`src/rtl/image_ram_arbiter_if.sv`:
```
// Bus bundle between the host, the edge-detection coprocessor ports,
// the image RAM and the arbiter that shares that RAM among them.
interface image_ram_arbiter_if #(
  parameter int unsigned ADDR_W = 12,
  parameter int unsigned DATA_W = 32
);
  // host bus
  logic              host_req;
  logic              host_we;
  logic [ADDR_W-1:0] host_addr;
  logic [DATA_W-1:0] host_wdata;
  logic              host_gnt;
  logic              host_rvalid;
  logic [DATA_W-1:0] host_rdata;
  // coprocessor row-fetch port
  logic              cp_rd_req;
  logic [ADDR_W-1:0] cp_rd_addr;
  logic              cp_rd_gnt;
  logic              cp_rd_valid;
  logic [DATA_W-1:0] cp_rd_data;
  // coprocessor result-writeback port
  logic              cp_wr_req;
  logic [ADDR_W-1:0] cp_wr_addr;
  logic [DATA_W-1:0] cp_wr_data;
  logic              cp_wr_gnt;
  // RAM side
  logic [ADDR_W-1:0] ram_addr;
  logic              ram_wren;
  logic [DATA_W-1:0] ram_data;
  logic [DATA_W-1:0] ram_q;
  // status
  logic              busy;

  // arbiter view
  modport slave (
    input  host_req, host_we, host_addr, host_wdata,
    input  cp_rd_req, cp_rd_addr,
    input  cp_wr_req, cp_wr_addr, cp_wr_data,
    input  ram_q,
    output host_gnt, host_rvalid, host_rdata,
    output cp_rd_gnt, cp_rd_valid, cp_rd_data,
    output cp_wr_gnt,
    output ram_addr, ram_wren, ram_data,
    output busy
  );

  // requester / RAM view
  modport master (
    output host_req, host_we, host_addr, host_wdata,
    output cp_rd_req, cp_rd_addr,
    output cp_wr_req, cp_wr_addr, cp_wr_data,
    output ram_q,
    input  host_gnt, host_rvalid, host_rdata,
    input  cp_rd_gnt, cp_rd_valid, cp_rd_data,
    input  cp_wr_gnt,
    input  ram_addr, ram_wren, ram_data,
    input  busy
  );
endinterface

```
`src/rtl/image_ram_arbiter.sv`:
```
// Shares the single-port image RAM between the host bus and the coprocessor
// row-fetch / writeback ports. One RAM access per cycle; read data returns
// in issue order, tagged to the requester that issued it. Host has priority
// bounded by a starvation limit; the two coprocessor ports alternate.
module image_ram_arbiter #(
  parameter int unsigned ADDR_W       = 12,
  parameter int unsigned DATA_W       = 32,
  parameter int unsigned RD_LATENCY   = 2,
  parameter int unsigned STARVE_LIMIT = 4
) (
  input logic                clk_50M,
  input logic                reset,
  image_ram_arbiter_if.slave bus
);

  typedef enum logic { OWN_HOST = 1'b0, OWN_CP = 1'b1 } owner_e;
  typedef enum logic { RR_RD = 1'b0, RR_WR = 1'b1 } rr_e;
  typedef struct packed {
    logic   valid;
    owner_e owner;
  } tag_t;

  localparam logic [3:0] STARVE_MAX = 4'(STARVE_LIMIT);

  logic [3:0]         starve_cnt;
  rr_e                rr_ptr;
  tag_t [RD_LATENCY:0] rd_pipe;
  tag_t               issue_tag;
  logic               cp_pend;
  logic               host_win;
  logic               cp_win;
  logic               rd_win;
  logic               wr_win;
  logic               pipe_busy;

  logic [ADDR_W-1:0]  ram_addr_q;
  logic               ram_wren_q;
  logic [DATA_W-1:0]  ram_data_q;
  logic               host_rvalid_q;
  logic [DATA_W-1:0]  host_rdata_q;
  logic               cp_rd_valid_q;
  logic [DATA_W-1:0]  cp_rd_data_q;

  // Same-cycle arbitration; no grant is issued while reset is asserted.
  always_comb begin
    cp_pend  = bus.cp_rd_req | bus.cp_wr_req;
    host_win = reset & bus.host_req & (~cp_pend | (starve_cnt < STARVE_MAX));
    cp_win   = reset & cp_pend & ~host_win;
    rd_win   = cp_win & bus.cp_rd_req & (~bus.cp_wr_req | (rr_ptr == RR_RD));
    wr_win   = cp_win & bus.cp_wr_req & ~rd_win;
  end

  // Starvation counter and coprocessor round-robin pointer.
  // Pointing at the other port after any cp grant covers both the
  // contended toggle and the single-requester case.
  always_ff @(posedge clk_50M) begin
    if (!reset) begin
      starve_cnt <= '0;
      rr_ptr     <= RR_RD;
    end else begin
      if (cp_win || !cp_pend)
        starve_cnt <= '0;
      else if (host_win && (starve_cnt < STARVE_MAX))
        starve_cnt <= starve_cnt + 4'd1;
      if (rd_win)
        rr_ptr <= RR_WR;
      else if (wr_win)
        rr_ptr <= RR_RD;
    end
  end

  // Register the winning access onto the RAM port; idle cycles never write.
  always_ff @(posedge clk_50M) begin
    if (!reset) begin
      ram_addr_q <= '0;
      ram_wren_q <= 1'b0;
      ram_data_q <= '0;
    end else if (host_win) begin
      ram_addr_q <= bus.host_addr;
      ram_wren_q <= bus.host_we;
      ram_data_q <= bus.host_wdata;
    end else if (rd_win) begin
      ram_addr_q <= bus.cp_rd_addr;
      ram_wren_q <= 1'b0;
    end else if (wr_win) begin
      ram_addr_q <= bus.cp_wr_addr;
      ram_wren_q <= 1'b1;
      ram_data_q <= bus.cp_wr_data;
    end else begin
      ram_wren_q <= 1'b0;
    end
  end

  // Tag describing the read (if any) issued this cycle.
  always_comb begin
    issue_tag.valid = (host_win & ~bus.host_we) | rd_win;
    issue_tag.owner = rd_win ? OWN_CP : OWN_HOST;
  end

  // Read-owner shift register; stage RD_LATENCY lines up with ram_q.
  always_ff @(posedge clk_50M) begin
    if (!reset) begin
      rd_pipe <= '0;
    end else begin
      rd_pipe[0] <= issue_tag;
      for (int unsigned i = 1; i <= RD_LATENCY; i++)
        rd_pipe[i] <= rd_pipe[i-1];
    end
  end

  // Any read still travelling through the owner pipeline.
  always_comb begin
    pipe_busy = 1'b0;
    for (int unsigned i = 0; i <= RD_LATENCY; i++)
      pipe_busy = pipe_busy | rd_pipe[i].valid;
  end

  // Steer returning RAM data to its owner as registered responses.
  always_ff @(posedge clk_50M) begin
    if (!reset) begin
      host_rvalid_q <= 1'b0;
      host_rdata_q  <= '0;
      cp_rd_valid_q <= 1'b0;
      cp_rd_data_q  <= '0;
    end else begin
      host_rvalid_q <= rd_pipe[RD_LATENCY].valid && (rd_pipe[RD_LATENCY].owner == OWN_HOST);
      cp_rd_valid_q <= rd_pipe[RD_LATENCY].valid && (rd_pipe[RD_LATENCY].owner == OWN_CP);
      if (rd_pipe[RD_LATENCY].valid && (rd_pipe[RD_LATENCY].owner == OWN_HOST))
        host_rdata_q <= bus.ram_q;
      if (rd_pipe[RD_LATENCY].valid && (rd_pipe[RD_LATENCY].owner == OWN_CP))
        cp_rd_data_q <= bus.ram_q;
    end
  end

  assign bus.host_gnt    = host_win;
  assign bus.cp_rd_gnt   = rd_win;
  assign bus.cp_wr_gnt   = wr_win;
  assign bus.ram_addr    = ram_addr_q;
  assign bus.ram_wren    = ram_wren_q;
  assign bus.ram_data    = ram_data_q;
  assign bus.host_rvalid = host_rvalid_q;
  assign bus.host_rdata  = host_rdata_q;
  assign bus.cp_rd_valid = cp_rd_valid_q;
  assign bus.cp_rd_data  = cp_rd_data_q;
  assign bus.busy        = bus.host_req | cp_pend | pipe_busy;

endmodule

```
`src/flat_wrapper.sv`:
```
// flat-port wrapper written by rule: the top's interface ports become plain ports
module image_ram_arbiter_flat 
#(
  parameter int unsigned ADDR_W       = 12,
  parameter int unsigned DATA_W       = 32,
  parameter int unsigned RD_LATENCY   = 2,
  parameter int unsigned STARVE_LIMIT = 4
)
  (clk_50M, reset, bus_host_req, bus_host_we, bus_host_addr, bus_host_wdata, bus_cp_rd_req, bus_cp_rd_addr, bus_cp_wr_req, bus_cp_wr_addr, bus_cp_wr_data, bus_ram_q, bus_host_gnt, bus_host_rvalid, bus_host_rdata, bus_cp_rd_gnt, bus_cp_rd_valid, bus_cp_rd_data, bus_cp_wr_gnt, bus_ram_addr, bus_ram_wren, bus_ram_data, bus_busy);
  image_ram_arbiter_if #(.ADDR_W(ADDR_W), .DATA_W(DATA_W)) bus_i ();
  input logic clk_50M;
  input logic reset;
  input wire logic [$bits(bus_i.host_req)-1:0] bus_host_req;
  input wire logic [$bits(bus_i.host_we)-1:0] bus_host_we;
  input wire logic [$bits(bus_i.host_addr)-1:0] bus_host_addr;
  input wire logic [$bits(bus_i.host_wdata)-1:0] bus_host_wdata;
  input wire logic [$bits(bus_i.cp_rd_req)-1:0] bus_cp_rd_req;
  input wire logic [$bits(bus_i.cp_rd_addr)-1:0] bus_cp_rd_addr;
  input wire logic [$bits(bus_i.cp_wr_req)-1:0] bus_cp_wr_req;
  input wire logic [$bits(bus_i.cp_wr_addr)-1:0] bus_cp_wr_addr;
  input wire logic [$bits(bus_i.cp_wr_data)-1:0] bus_cp_wr_data;
  input wire logic [$bits(bus_i.ram_q)-1:0] bus_ram_q;
  output wire logic [$bits(bus_i.host_gnt)-1:0] bus_host_gnt;
  output wire logic [$bits(bus_i.host_rvalid)-1:0] bus_host_rvalid;
  output wire logic [$bits(bus_i.host_rdata)-1:0] bus_host_rdata;
  output wire logic [$bits(bus_i.cp_rd_gnt)-1:0] bus_cp_rd_gnt;
  output wire logic [$bits(bus_i.cp_rd_valid)-1:0] bus_cp_rd_valid;
  output wire logic [$bits(bus_i.cp_rd_data)-1:0] bus_cp_rd_data;
  output wire logic [$bits(bus_i.cp_wr_gnt)-1:0] bus_cp_wr_gnt;
  output wire logic [$bits(bus_i.ram_addr)-1:0] bus_ram_addr;
  output wire logic [$bits(bus_i.ram_wren)-1:0] bus_ram_wren;
  output wire logic [$bits(bus_i.ram_data)-1:0] bus_ram_data;
  output wire logic [$bits(bus_i.busy)-1:0] bus_busy;
  assign bus_i.host_req = bus_host_req;
  assign bus_i.host_we = bus_host_we;
  assign bus_i.host_addr = bus_host_addr;
  assign bus_i.host_wdata = bus_host_wdata;
  assign bus_i.cp_rd_req = bus_cp_rd_req;
  assign bus_i.cp_rd_addr = bus_cp_rd_addr;
  assign bus_i.cp_wr_req = bus_cp_wr_req;
  assign bus_i.cp_wr_addr = bus_cp_wr_addr;
  assign bus_i.cp_wr_data = bus_cp_wr_data;
  assign bus_i.ram_q = bus_ram_q;
  assign bus_host_gnt = bus_i.host_gnt;
  assign bus_host_rvalid = bus_i.host_rvalid;
  assign bus_host_rdata = bus_i.host_rdata;
  assign bus_cp_rd_gnt = bus_i.cp_rd_gnt;
  assign bus_cp_rd_valid = bus_i.cp_rd_valid;
  assign bus_cp_rd_data = bus_i.cp_rd_data;
  assign bus_cp_wr_gnt = bus_i.cp_wr_gnt;
  assign bus_ram_addr = bus_i.ram_addr;
  assign bus_ram_wren = bus_i.ram_wren;
  assign bus_ram_data = bus_i.ram_data;
  assign bus_busy = bus_i.busy;
  image_ram_arbiter #(.ADDR_W(ADDR_W), .DATA_W(DATA_W), .RD_LATENCY(RD_LATENCY), .STARVE_LIMIT(STARVE_LIMIT)) u_core (.clk_50M(clk_50M), .reset(reset), .bus(bus_i));
endmodule
```
`config.mk`:
```
export PLATFORM = asap7
export DESIGN_NAME = image_ram_arbiter_flat
export DESIGN_NICKNAME = d
export VERILOG_FILES = /design/src/rtl/image_ram_arbiter_if.sv /design/src/rtl/image_ram_arbiter.sv /design/src/flat_wrapper.sv
export SDC_FILE = /design/constraint.sdc
export NUM_CORES = 1
export LEC_CHECK = 0
export ABC_AREA = 1
export CORE_MARGIN = 0.5
export CORE_UTILIZATION = 45
export CORNER = BC
export CTS_BUF_LIST = BUFx2_ASAP7_75t_R
export CTS_CLUSTER_SIZE = 30
export DETAILED_ROUTE_END_ITERATION = 8
export DONT_BUFFER_PORTS = 1
export PLACE_DENSITY = 0.59
export REMOVE_ABC_BUFFERS = 1
export SLEW_MARGIN = 15
export SYNTH_ARGS = -nofsm -noshare
export SYNTH_HDL_FRONTEND = slang
export SYNTH_SLANG_ARGS = --single-unit
```
`constraint.sdc`:
```
# times in ps, capacitances in fF
create_clock -name clk_50M -period 350 [get_ports clk_50M]
set_input_delay 70 -clock clk_50M [delete_from_list [all_inputs] [get_ports clk_50M]]
set_output_delay 70 -clock clk_50M [all_outputs]
set_load 2 [all_outputs]
```
==> impl_metrics.tcl, run 1 <==
set metrics [dict create \
    clock_tree.root_cell "BUFx2_ASAP7_75t_R" \
    ant_nets 0 \
    gp_congestion 0.566 \
    cts.hold.buffers_added 0 \
    grt-ovfl-total 0 \
    worst-r2r-cell-count 8 \
    unrepaired_setup_endpoints_after_global_routing "false" \
    power_per_cell_area_mw_per_mm2 11900 \
    post_cts.repair.setup_buffers 0 \
    floorplan.initialDensity_pct 45.5 \
    maximum_number_of_pins_on_one_net_before_global_route_repair 102 \
    num_cts_buffers 17 \
    fmaxAchievable_mhz 2780 \
    gr_util_all_layers_pct 8.76 \
    timing.final.setup_violations 2 \
    preCtsSetupSlack_ps 62.6 \
    utilization_of_the_core_after_routing_pct 47.4 \
    layout-drive-gt1-share_pct 20.0 \
    yosys_warnings 1 \
    synthesized_instance_count 731 \
    critPathKind "in2out" \
    worst_hold_slack_ps 8.23 \
    design.core.area_um2 190 \
    final-seq-area_um2 35.6 \
    first_iter_violations 68 \
    postSynthRegisterBits 122 \
    numClockSinks 122 \
    synth_cell_type_count 19 \
    layout_setup_ws_ps -9.39 \
    synth.area.top_cells "DFFHQNx1_ASAP7_75t_R, OAI21x1_ASAP7_75t_R, INVx1_ASAP7_75t_R, NAND2x1_ASAP7_75t_R, OA21x2_ASAP7_75t_R" \
    max_slew.worst_pin.slew_ps 200 \
    fp.dieH_um 14.8 \
    synth_top_area_share_pct 41.2 \
    peakVddDrop_uv 2760 \
    floorplan.die_area_um2 220 \
    worst_setup_path_start_kind "primary input" \
    nNetsFinal 850 \
    min_path_cells 2 \
    min-delay-path-class "in2reg" \
    p_leak_nw 52.3 \
    placement.io_buffers 0 \
    design_area_um2 89.9 \
    setup_total_negative_slack_ps -15.1 \
    violations_in_the_final_reports "negative setup slack" \
    cts-htree-levels 4 \
    first_global_vias 5356 \
    dieWidth_um 14.8 \
    wirelength_m2_um 616 \
    syn_to_final_growth_pct 4.19 \
    drt-vias-per-instance 6.53 \
    critPathArrivalTime_ps 289 \
    cts_tree "built" \
    final_critical_path_share_of_the_clock_period_pct 103 \
    longest_clk_path_bufs 2 \
    slew_viol_final 0 \
    timing.critical_path.fanout_max 101 \
    insertion_delay_ps 59 \
    postSynthAreaPerCell_um2 0.118 \
    worst-endpoint-required_ps 280 \
    timing.max_slew.rel_slack_pct 37.4 \
    detail_route.wl_per_cell_um 1.89 \
    finalWirelength_mm 1.57 \
    wire_length_of_the_first_global_routing_pass_mm 2.53 \
    total_area_of_multi_input_combinational_cells_um2 39.7 \
    fillerInstances 987 \
    first_pass_iters 2 \
    critPathCaptureType "output port" \
    timing.max_cap.violations 0 \
    synth-seq-area-share_pct 41.2 \
    antenna_cells_inserted 0 \
    num_rows 51 \
    dpl_cell_area_um2 86.6 \
    dr_total_vias 5400 \
    m4_length_um 215 \
    clk_pin_slew_ps 31 \
    fin_skew_ps 5.27 \
    drc 0 \
    cts.repair.resized 0 \
    m3RoutedLength_um 646 \
    boundaryPins 253 \
    final_period_minus_worst_setup_slack_ps 359 \
    synth_area_leader_cell "DFFHQNx1_ASAP7_75t_R" \
    syn-cell-area_um2 86.3 \
    result_of_the_run "finished, violations left" \
    finalHoldViolCount 0 \
    post-dp-hpwl_mm 1.14 \
]
-- placed cells by master (no fill, tap or decap) --
cell type	netlist	layout
CKINVDCx6p67_ASAP7_75t_R	0	2
OR5x1_ASAP7_75t_R	1	1
BUFx2_ASAP7_75t_R	41	17
INVx1_ASAP7_75t_R	168	168
CKINVDCx5p33_ASAP7_75t_R	0	1
NOR3x1_ASAP7_75t_R	2	2
NAND2x1_ASAP7_75t_R	80	79
OAI21x1_ASAP7_75t_R	67	67
TIELOx1_ASAP7_75t_R	1	1
INVx2_ASAP7_75t_R	1	4
AO21x1_ASAP7_75t_R	27	27
NAND2x2_ASAP7_75t_R	0	1
OA211x2_ASAP7_75t_R	32	32
BUFx3_ASAP7_75t_R	2	5
NOR2x2_ASAP7_75t_R	2	2
INVx6_ASAP7_75t_R	0	2
NOR2x1_ASAP7_75t_R	74	74
AND3x1_ASAP7_75t_R	1	1
AOI21x1_ASAP7_75t_R	38	38
AND2x2_ASAP7_75t_R	2	2
INVx3_ASAP7_75t_R	0	1
INVx5_ASAP7_75t_R	0	3
BUFx6f_ASAP7_75t_R	3	3
INVx4_ASAP7_75t_R	0	3
OA21x2_ASAP7_75t_R	67	67
DFFHQNx1_ASAP7_75t_R	122	122
-- path summary, 6_finish.rpt --
check | slack (ps) | to | start
setup / recovery | -9 | bus_cp_wr_gnt | reset
hold / removal | 8 | u_core.bus.ram_addr[10] | bus_host_addr[10]
setup reg to reg | 106 | u_core.bus.ram_data[23] | u_core.starve_cnt[2]
hold reg to reg | 30 | u_core.rd_pipe[2] | u_core.rd_pipe[0]
-- Yosys cell counts --
library cell	instances
DFFHQNx1_ASAP7_75t_R	122
INVx1_ASAP7_75t_R	168
AOI21x1_ASAP7_75t_R	38
BUFx6f_ASAP7_75t_R	3
BUFx2_ASAP7_75t_R	41
OA211x2_ASAP7_75t_R	32
OAI21x1_ASAP7_75t_R	67
AO21x1_ASAP7_75t_R	27
INVx2_ASAP7_75t_R	1
NOR2x1_ASAP7_75t_R	74
OA21x2_ASAP7_75t_R	67
TIELOx1_ASAP7_75t_R	1
NAND2x1_ASAP7_75t_R	80
AND2x2_ASAP7_75t_R	2
NOR3x1_ASAP7_75t_R	2
AND3x1_ASAP7_75t_R	1
BUFx3_ASAP7_75t_R	2
NOR2x2_ASAP7_75t_R	2
OR5x1_ASAP7_75t_R	1
-- worst max-delay path, cell delays in order --
cell and delay [ps]:
NAND2x1_ASAP7_75t_R 62, NOR2x2_ASAP7_75t_R 29, NOR2x2_ASAP7_75t_R 28, INVx1_ASAP7_75t_R 17
NOR2x1_ASAP7_75t_R 18
-- power by group --
| part | switching, mW | internal (mW) | leakage [nW] |
|---|---|---|---|
| Clock | 0.237 | 0.0984 | 1.85 |
| Sequential | 0.0119 | 0.557 | 19.9 |
| Combinational | 0.104 | 0.0582 | 30.5 |
| Total | 0.353 | 0.714 | 52.3 |
-- metrics by stage --
step	std cells	power [mW]
floorplan	685	0.748
global placement	795	0.748
detailed placement	795	0.750
CTS	827	1.07
global route	827	1.10
finish	827	1.07
-- cells by family after synthesis --
kind of cell,synth area share [%]
AO/OA/AOI/OAI,29.2
buffers and inverters,12.8
flip-flops,41.2
other,0.0507
AND/OR/NAND/NOR,16.8
-- layer usage --
metal,GRT usage (%),share of wire [%],vias up
M7,0,0,-
M6,0,0,0
M5,3.23,5.6,0
M4,5.63,14,130
M3,14.9,41,380
M2,19.8,39,2672
M1,-,-,2218
-- area by class of cell --
| cell class | count | share of cell area, % |
|---|---|---|
| clock buffer | 17 | 1.38 |
| sequential | 122 | 39.6 |
| multi-input combinational | 393 | 44.2 |
| timing repair buffer | 8 | 0.973 |
| tie | 1 | 0.0487 |
| inverter | 169 | 8.24 |
| clock inverter | 15 | 2.30 |
| tap | 102 | 3.31 |
-- sequential cells by signal, indices dropped and copies added, names as in the netlist --
name	flops
u_core.bus.ram_addr	12
u_core.bus.host_rdata	32
u_core.bus.cp_rd_data	32
u_core.bus.cp_rd_valid	1
u_core.starve_cnt	4
u_core.bus.ram_wren	1
u_core.rr_ptr	1
u_core.rd_pipe	6
u_core.bus.ram_data	32
u_core.bus.host_rvalid	1
Power figures use the tool's default switching activity.
==> run 2, diff against run 1 <==
- clock period: 350 -> 347 ps (I/O delays scaled with it)
==> run 2 against run 1 <==
Compared with the run above: the run now ends clean; core utilization decreased by 0.55 points; wire length fell by 1.1%; hold slack better by 1.7 ps; critical path depth unchanged; combinational power about the same; sequential cell count unchanged; power is 2.5% lower; critical path type unchanged; largest power group unchanged.
==> impl_metrics.tcl, run 2 (synthesis results as in run 1) <==
set metrics [dict create \
    result_of_the_run "complete, no violations" \
    critical-path-top-cell-by-count "NOR2x2_ASAP7_75t_R" \
    finalNonFillerCells 825 \
    worst_setup_path_start_kind "primary input" \
    first_iter_violations 109 \
    fp.dieH_um 14.8 \
    post-dp-hpwl_mm 1.13 \
    peakVddDrop_uv 2520 \
    grt-ovfl-total 0 \
    critPathCaptureType "output port" \
    path_cells "NAND2x1 > NOR2x2 > NOR2x2 > INVx1 > NOR2x1" \
    rr_startpoint "u_core.starve_cnt[2]" \
    fmaxAchievable_mhz 3340 \
    first_global_vias 5299 \
    layout_commonest_cell "INVx1_ASAP7_75t_R" \
    final-seq-area_um2 35.6 \
    setup.worst_path.start "reset" \
    first_pass_iters 4 \
    finalWirelength_mm 1.55 \
    finalHoldViolCount 0 \
    nNetsFinal 849 \
    timing.max_slew.rel_slack_pct 43.2 \
    floorplan.initialDensity_pct 45.5 \
    clock_tree.root_cell "BUFx2_ASAP7_75t_R" \
    floorplan.die_area_um2 220 \
    gp_congestion 0.564 \
    utilization_of_the_core_after_routing_pct 46.9 \
    detail_route.wl_per_cell_um 1.88 \
    post_cts.repair.setup_buffers 0 \
    num_cts_buffers 17 \
    insertion_delay_ps 58 \
    fin_skew_ps 6.03 \
    cts.repair.resized 0 \
    timing.final.setup_violations 0 \
    num_rows 51 \
    unrepaired_setup_endpoints_after_global_routing "false" \
    cts.hold.buffers_added 0 \
    worst-endpoint-required_ps 278 \
    timing.critical_path.fanout_max 101 \
    critPathKind "in2out" \
    min-delay-path-class "in2reg" \
    clk_pin_slew_ps 29 \
    timing.max_cap.violations 0 \
    drc 0 \
    slowest_delay_ps 43 \
    p_leak_nw 51.8 \
    ant_nets 0 \
    slew_viol_final 0 \
    placement.io_buffers 0 \
    finalPower_mw 1.04 \
    final_period_minus_worst_setup_slack_ps 299 \
    boundaryPins 253 \
    layout_common_cells "INVx1_ASAP7_75t_R, DFFHQNx1_ASAP7_75t_R, NAND2x1_ASAP7_75t_R" \
    syn_to_final_growth_pct 2.97 \
    final_critical_path_share_of_the_clock_period_pct 86.2 \
    dieWidth_um 14.8 \
    longest_clk_path_bufs 2 \
    maximum_number_of_pins_on_one_net_before_global_route_repair 102 \
    gr_util_all_layers_pct 8.66 \
    drt-vias-per-instance 6.63 \
    critPathArrivalTime_ps 230 \
    dr_total_vias 5470 \
    total_area_of_multi_input_combinational_cells_um2 39.7 \
    max_slew.worst_pin.slew_ps 182 \
    design.core.area_um2 190 \
    hold_start "bus_host_addr[10]" \
    placedCellCount 794 \
    cts-htree-levels 4 \
    antenna_cells_inserted 0 \
    layout-drive-gt1-share_pct 19.8 \
    power_per_cell_area_mw_per_mm2 11700 \
    fillerInstances 1001 \
    cp_slowest_cell "NAND2x1_ASAP7_75t_R" \
    numClockSinks 122 \
    cts_tree "built" \
    wire_length_of_the_first_global_routing_pass_mm 2.50 \
    worst_hold_slack_ps 9.89 \
]
-- run 2: critical path: cells and delay by family --
| kind | cells | cell delay (ps) |
|---|---|---|
| AND/OR/NAND/NOR | 4 | 112 |
| buffers and inverters | 1 | 17 |
-- run 2: per-stage QoR --
stage | cell area (um^2) | worst slack (ps) | setup TNS, ps
5_1_grt | 88.8 | 46.7 | 0
2_1_floorplan | 82.7 | -245 | -8901
3_5_place_dp | 86.5 | 54.6 | 0
3_3_place_gp | 86.5 | 58.2 | 0
4_1_cts | 88.8 | 72.3 | 0
6_report | 88.8 | 47.8 | 0
-- run 2: cell type report --
class / count / area share [%]
Inverter: 169 / 8.34
Multi-Input combinational cell: 393 / 44.7
Tap cell: 102 / 3.35
Clock inverter: 12 / 1.08
Timing Repair Buffer: 7 / 0.886
Sequential cell: 122 / 40.0
Tie cell: 1 / 0.0492
Clock buffer: 19 / 1.56
-- run 2: worst paths after layout --
path / to / slack (ps) / cells past startpoint
hold / removal: u_core.bus.ram_addr[10] / 10 / 2
setup / recovery: bus_cp_wr_gnt / 48 / 5
hold reg to reg: u_core.rd_pipe[4] / 31 / 1
setup reg to reg: u_core.bus.ram_data[23] / 110 / 9
-- run 2: report_power, final --
part	internal, mW	switching (mW)	total [mW]
Combinational	0.0572	0.105	0.162
Clock	0.0924	0.212	0.305
Sequential	0.562	0.0118	0.574
Total	0.711	0.329	1.04
-- run 2: routing by layer --
layer | vias to the layer above | global-route usage, % | routed length (um)
M1 | 2215 | - | -
M2 | 2732 | 19.7 | 608
M3 | 399 | 14.2 | 626
M4 | 124 | 5.79 | 222
M5 | 0 | 3.45 | 91
M6 | 0 | 0 | 0
M7 | - | 0 | 0
==> run 3, diff against run 2 <==
- CORE_MARGIN: 0.5 -> default
- clock period: 347 -> 320 ps (I/O delays scaled with it)
==> run 3 against run 2 <==
Compared with the run above: first-iteration DRC count down 37%; sequential share of layout area down 1.3 points; register-to-register slack got worse by 72 ps; clock skew is 1.8 ps lower; non-clock buffer count rose by 25; final area grew 3.4%; final cell count up 2.9%; hold slack lost 4.0 ps; combinational power is 18% higher; sequential cell count unchanged; via count increased by 2.7%.
==> impl_metrics.tcl, run 3 (synthesis results as in run 1) <==
set metrics [dict create \
    fmaxAchievable_mhz 3160 \
    slew_viol_final 0 \
    unrepaired_setup_endpoints_after_global_routing "false" \
    clock_tree.root_cell "BUFx2_ASAP7_75t_R" \
    num_rows 50 \
    syn_to_final_growth_pct 6.49 \
    gp_congestion 0.562 \
    insertion_delay_ps 57 \
    p_leak_nw 54.0 \
    maximum_number_of_pins_on_one_net_before_global_route_repair 102 \
    longest_clk_path_bufs 2 \
    timing.max_slew.rel_slack_pct 18.1 \
    critPathKind "reg2out" \
    result_of_the_run "complete, no violations" \
    floorplan.initialDensity_pct 46.4 \
    worst_setup_path_start_kind "flip-flop" \
    cts_tree "built" \
    critical-path-top-cell-by-count "BUFx24_ASAP7_75t_R" \
    finalPower_mw 1.16 \
    detail_route.wl_per_cell_um 2.06 \
    finalWirelength_mm 1.75 \
    utilization_of_the_core_after_routing_pct 49.4 \
    grt-ovfl-total 0 \
    timing.critical_path.fanout_max 86 \
    max_slew.worst_pin.slew_ps 262 \
    ant_nets 0 \
    grt.m3_usage_pct 13.8 \
    preCtsSetupSlack_ps 46.2 \
    first_iter_violations 69 \
    cts-htree-levels 4 \
    final_critical_path_share_of_the_clock_period_pct 98.9 \
    critPathArrivalTime_ps 253 \
    first_pass_iters 4 \
    cp_slowest_cell "DFFHQNx1_ASAP7_75t_R" \
    num_cts_buffers 17 \
    fin_skew_ps 4.27 \
    fp.dieH_um 15.8 \
    critPathCaptureType "output port" \
    timing.final.setup_violations 0 \
    timing.max_cap.violations 0 \
    finalHoldViolCount 0 \
    wire_length_of_the_first_global_routing_pass_mm 2.65 \
    peakVddDrop_uv 2900 \
    antenna_cells_inserted 0 \
    drt-vias-per-instance 6.62 \
    path_cells "NAND2x1 > AOI21x1 > BUFx24 > BUFx24" \
    final_period_minus_worst_setup_slack_ps 317 \
    layout-drive-gt1-share_pct 22.6 \
    clk_pin_slew_ps 27 \
    nNetsFinal 874 \
    numClockSinks 122 \
    cts.repair.resized 0 \
    design.core.area_um2 186 \
    first_global_vias 5459 \
    worst-endpoint-required_ps 256 \
    dieWidth_um 15.8 \
    grt.busiest_layer "M2" \
    fillerInstances 993 \
    min-delay-path-class "in2reg" \
    gr_util_all_layers_pct 8.30 \
    boundaryPins 253 \
    grt.m2_usage_pct 16.8 \
    path_buf_inv 2 \
    crit_family "buffers and inverters" \
    post-dp-hpwl_mm 1.29 \
    layout_commonest_cell "INVx1_ASAP7_75t_R" \
    placement.io_buffers 0 \
    layout_common_cells "INVx1_ASAP7_75t_R, DFFHQNx1_ASAP7_75t_R, NAND2x1_ASAP7_75t_R" \
    dr_total_vias 5618 \
    layout_setup_ws_ps 3.44 \
    slowest_delay_ps 43 \
    drc 0 \
    gr-usage-m4_pct 6.26 \
    power_per_cell_area_mw_per_mm2 12600 \
    floorplan.die_area_um2 251 \
]
run 3: layer usage:
metal | part of all wire [%] | vias up | wire (um)
M7 | 0 | - | 0
M1 | - | 2266 | -
M2 | 36 | 2815 | 622
M6 | 0 | 0 | 0
M4 | 16 | 145 | 277
M3 | 40 | 392 | 700
M5 | 8.3 | 0 | 145
run 3: timing repair:
item,4_1_cts,5_1_grt
hold endpoints to repair,0,21
setup buffers,0,1
hold buffers,0,21
setup endpoints to repair,0,1
run 3: final cells by class:
type,instances,area [um^2],area share [%]
Clock buffer,18,1.31,1.43
Clock inverter,14,1.60,1.75
Inverter,169,7.41,8.06
Multi-Input combinational cell,393,39.7,43.2
Sequential cell,122,35.6,38.7
Tap cell,100,2.92,3.17
Tie cell,1,0.0437,0.0476
Timing Repair Buffer,32,3.31,3.60
run 3: path summary, 6_finish.rpt:
path	from	endpoint	slack [ps]	depth (start not counted)
hold reg to reg	u_core.rd_pipe[0]	u_core.rd_pipe[2]	31	1
setup reg to reg	u_core.starve_cnt[2]	u_core.bus.ram_data[31]	37	8
hold / removal	bus_host_addr[11]	u_core.bus.ram_addr[11]	6	2
setup / recovery	u_core.starve_cnt[2]	bus_host_gnt	3	4
run 3: power breakdown:
part           total (mW)  internal (mW)  switching, mW
sequential          0.622          0.609         0.0130
combinational       0.191         0.0742          0.116
clock               0.345          0.103          0.242
run 3: stage by stage:
step / cells / instance area [um^2] / hold slack [ps] / TNS [ps]
6_report: 849 / 91.9 / 5.88 / 0
5_1_grt: 849 / 91.9 / 0.0317 / 0
4_1_cts: 826 / 89.8 / 1.38 / 0
3_5_place_dp: 794 / 86.9 / 33.0 / 0
3_3_place_gp: 794 / 86.9 / 33.0 / 0
2_1_floorplan: 685 / 82.7 / 32.8 / -9910
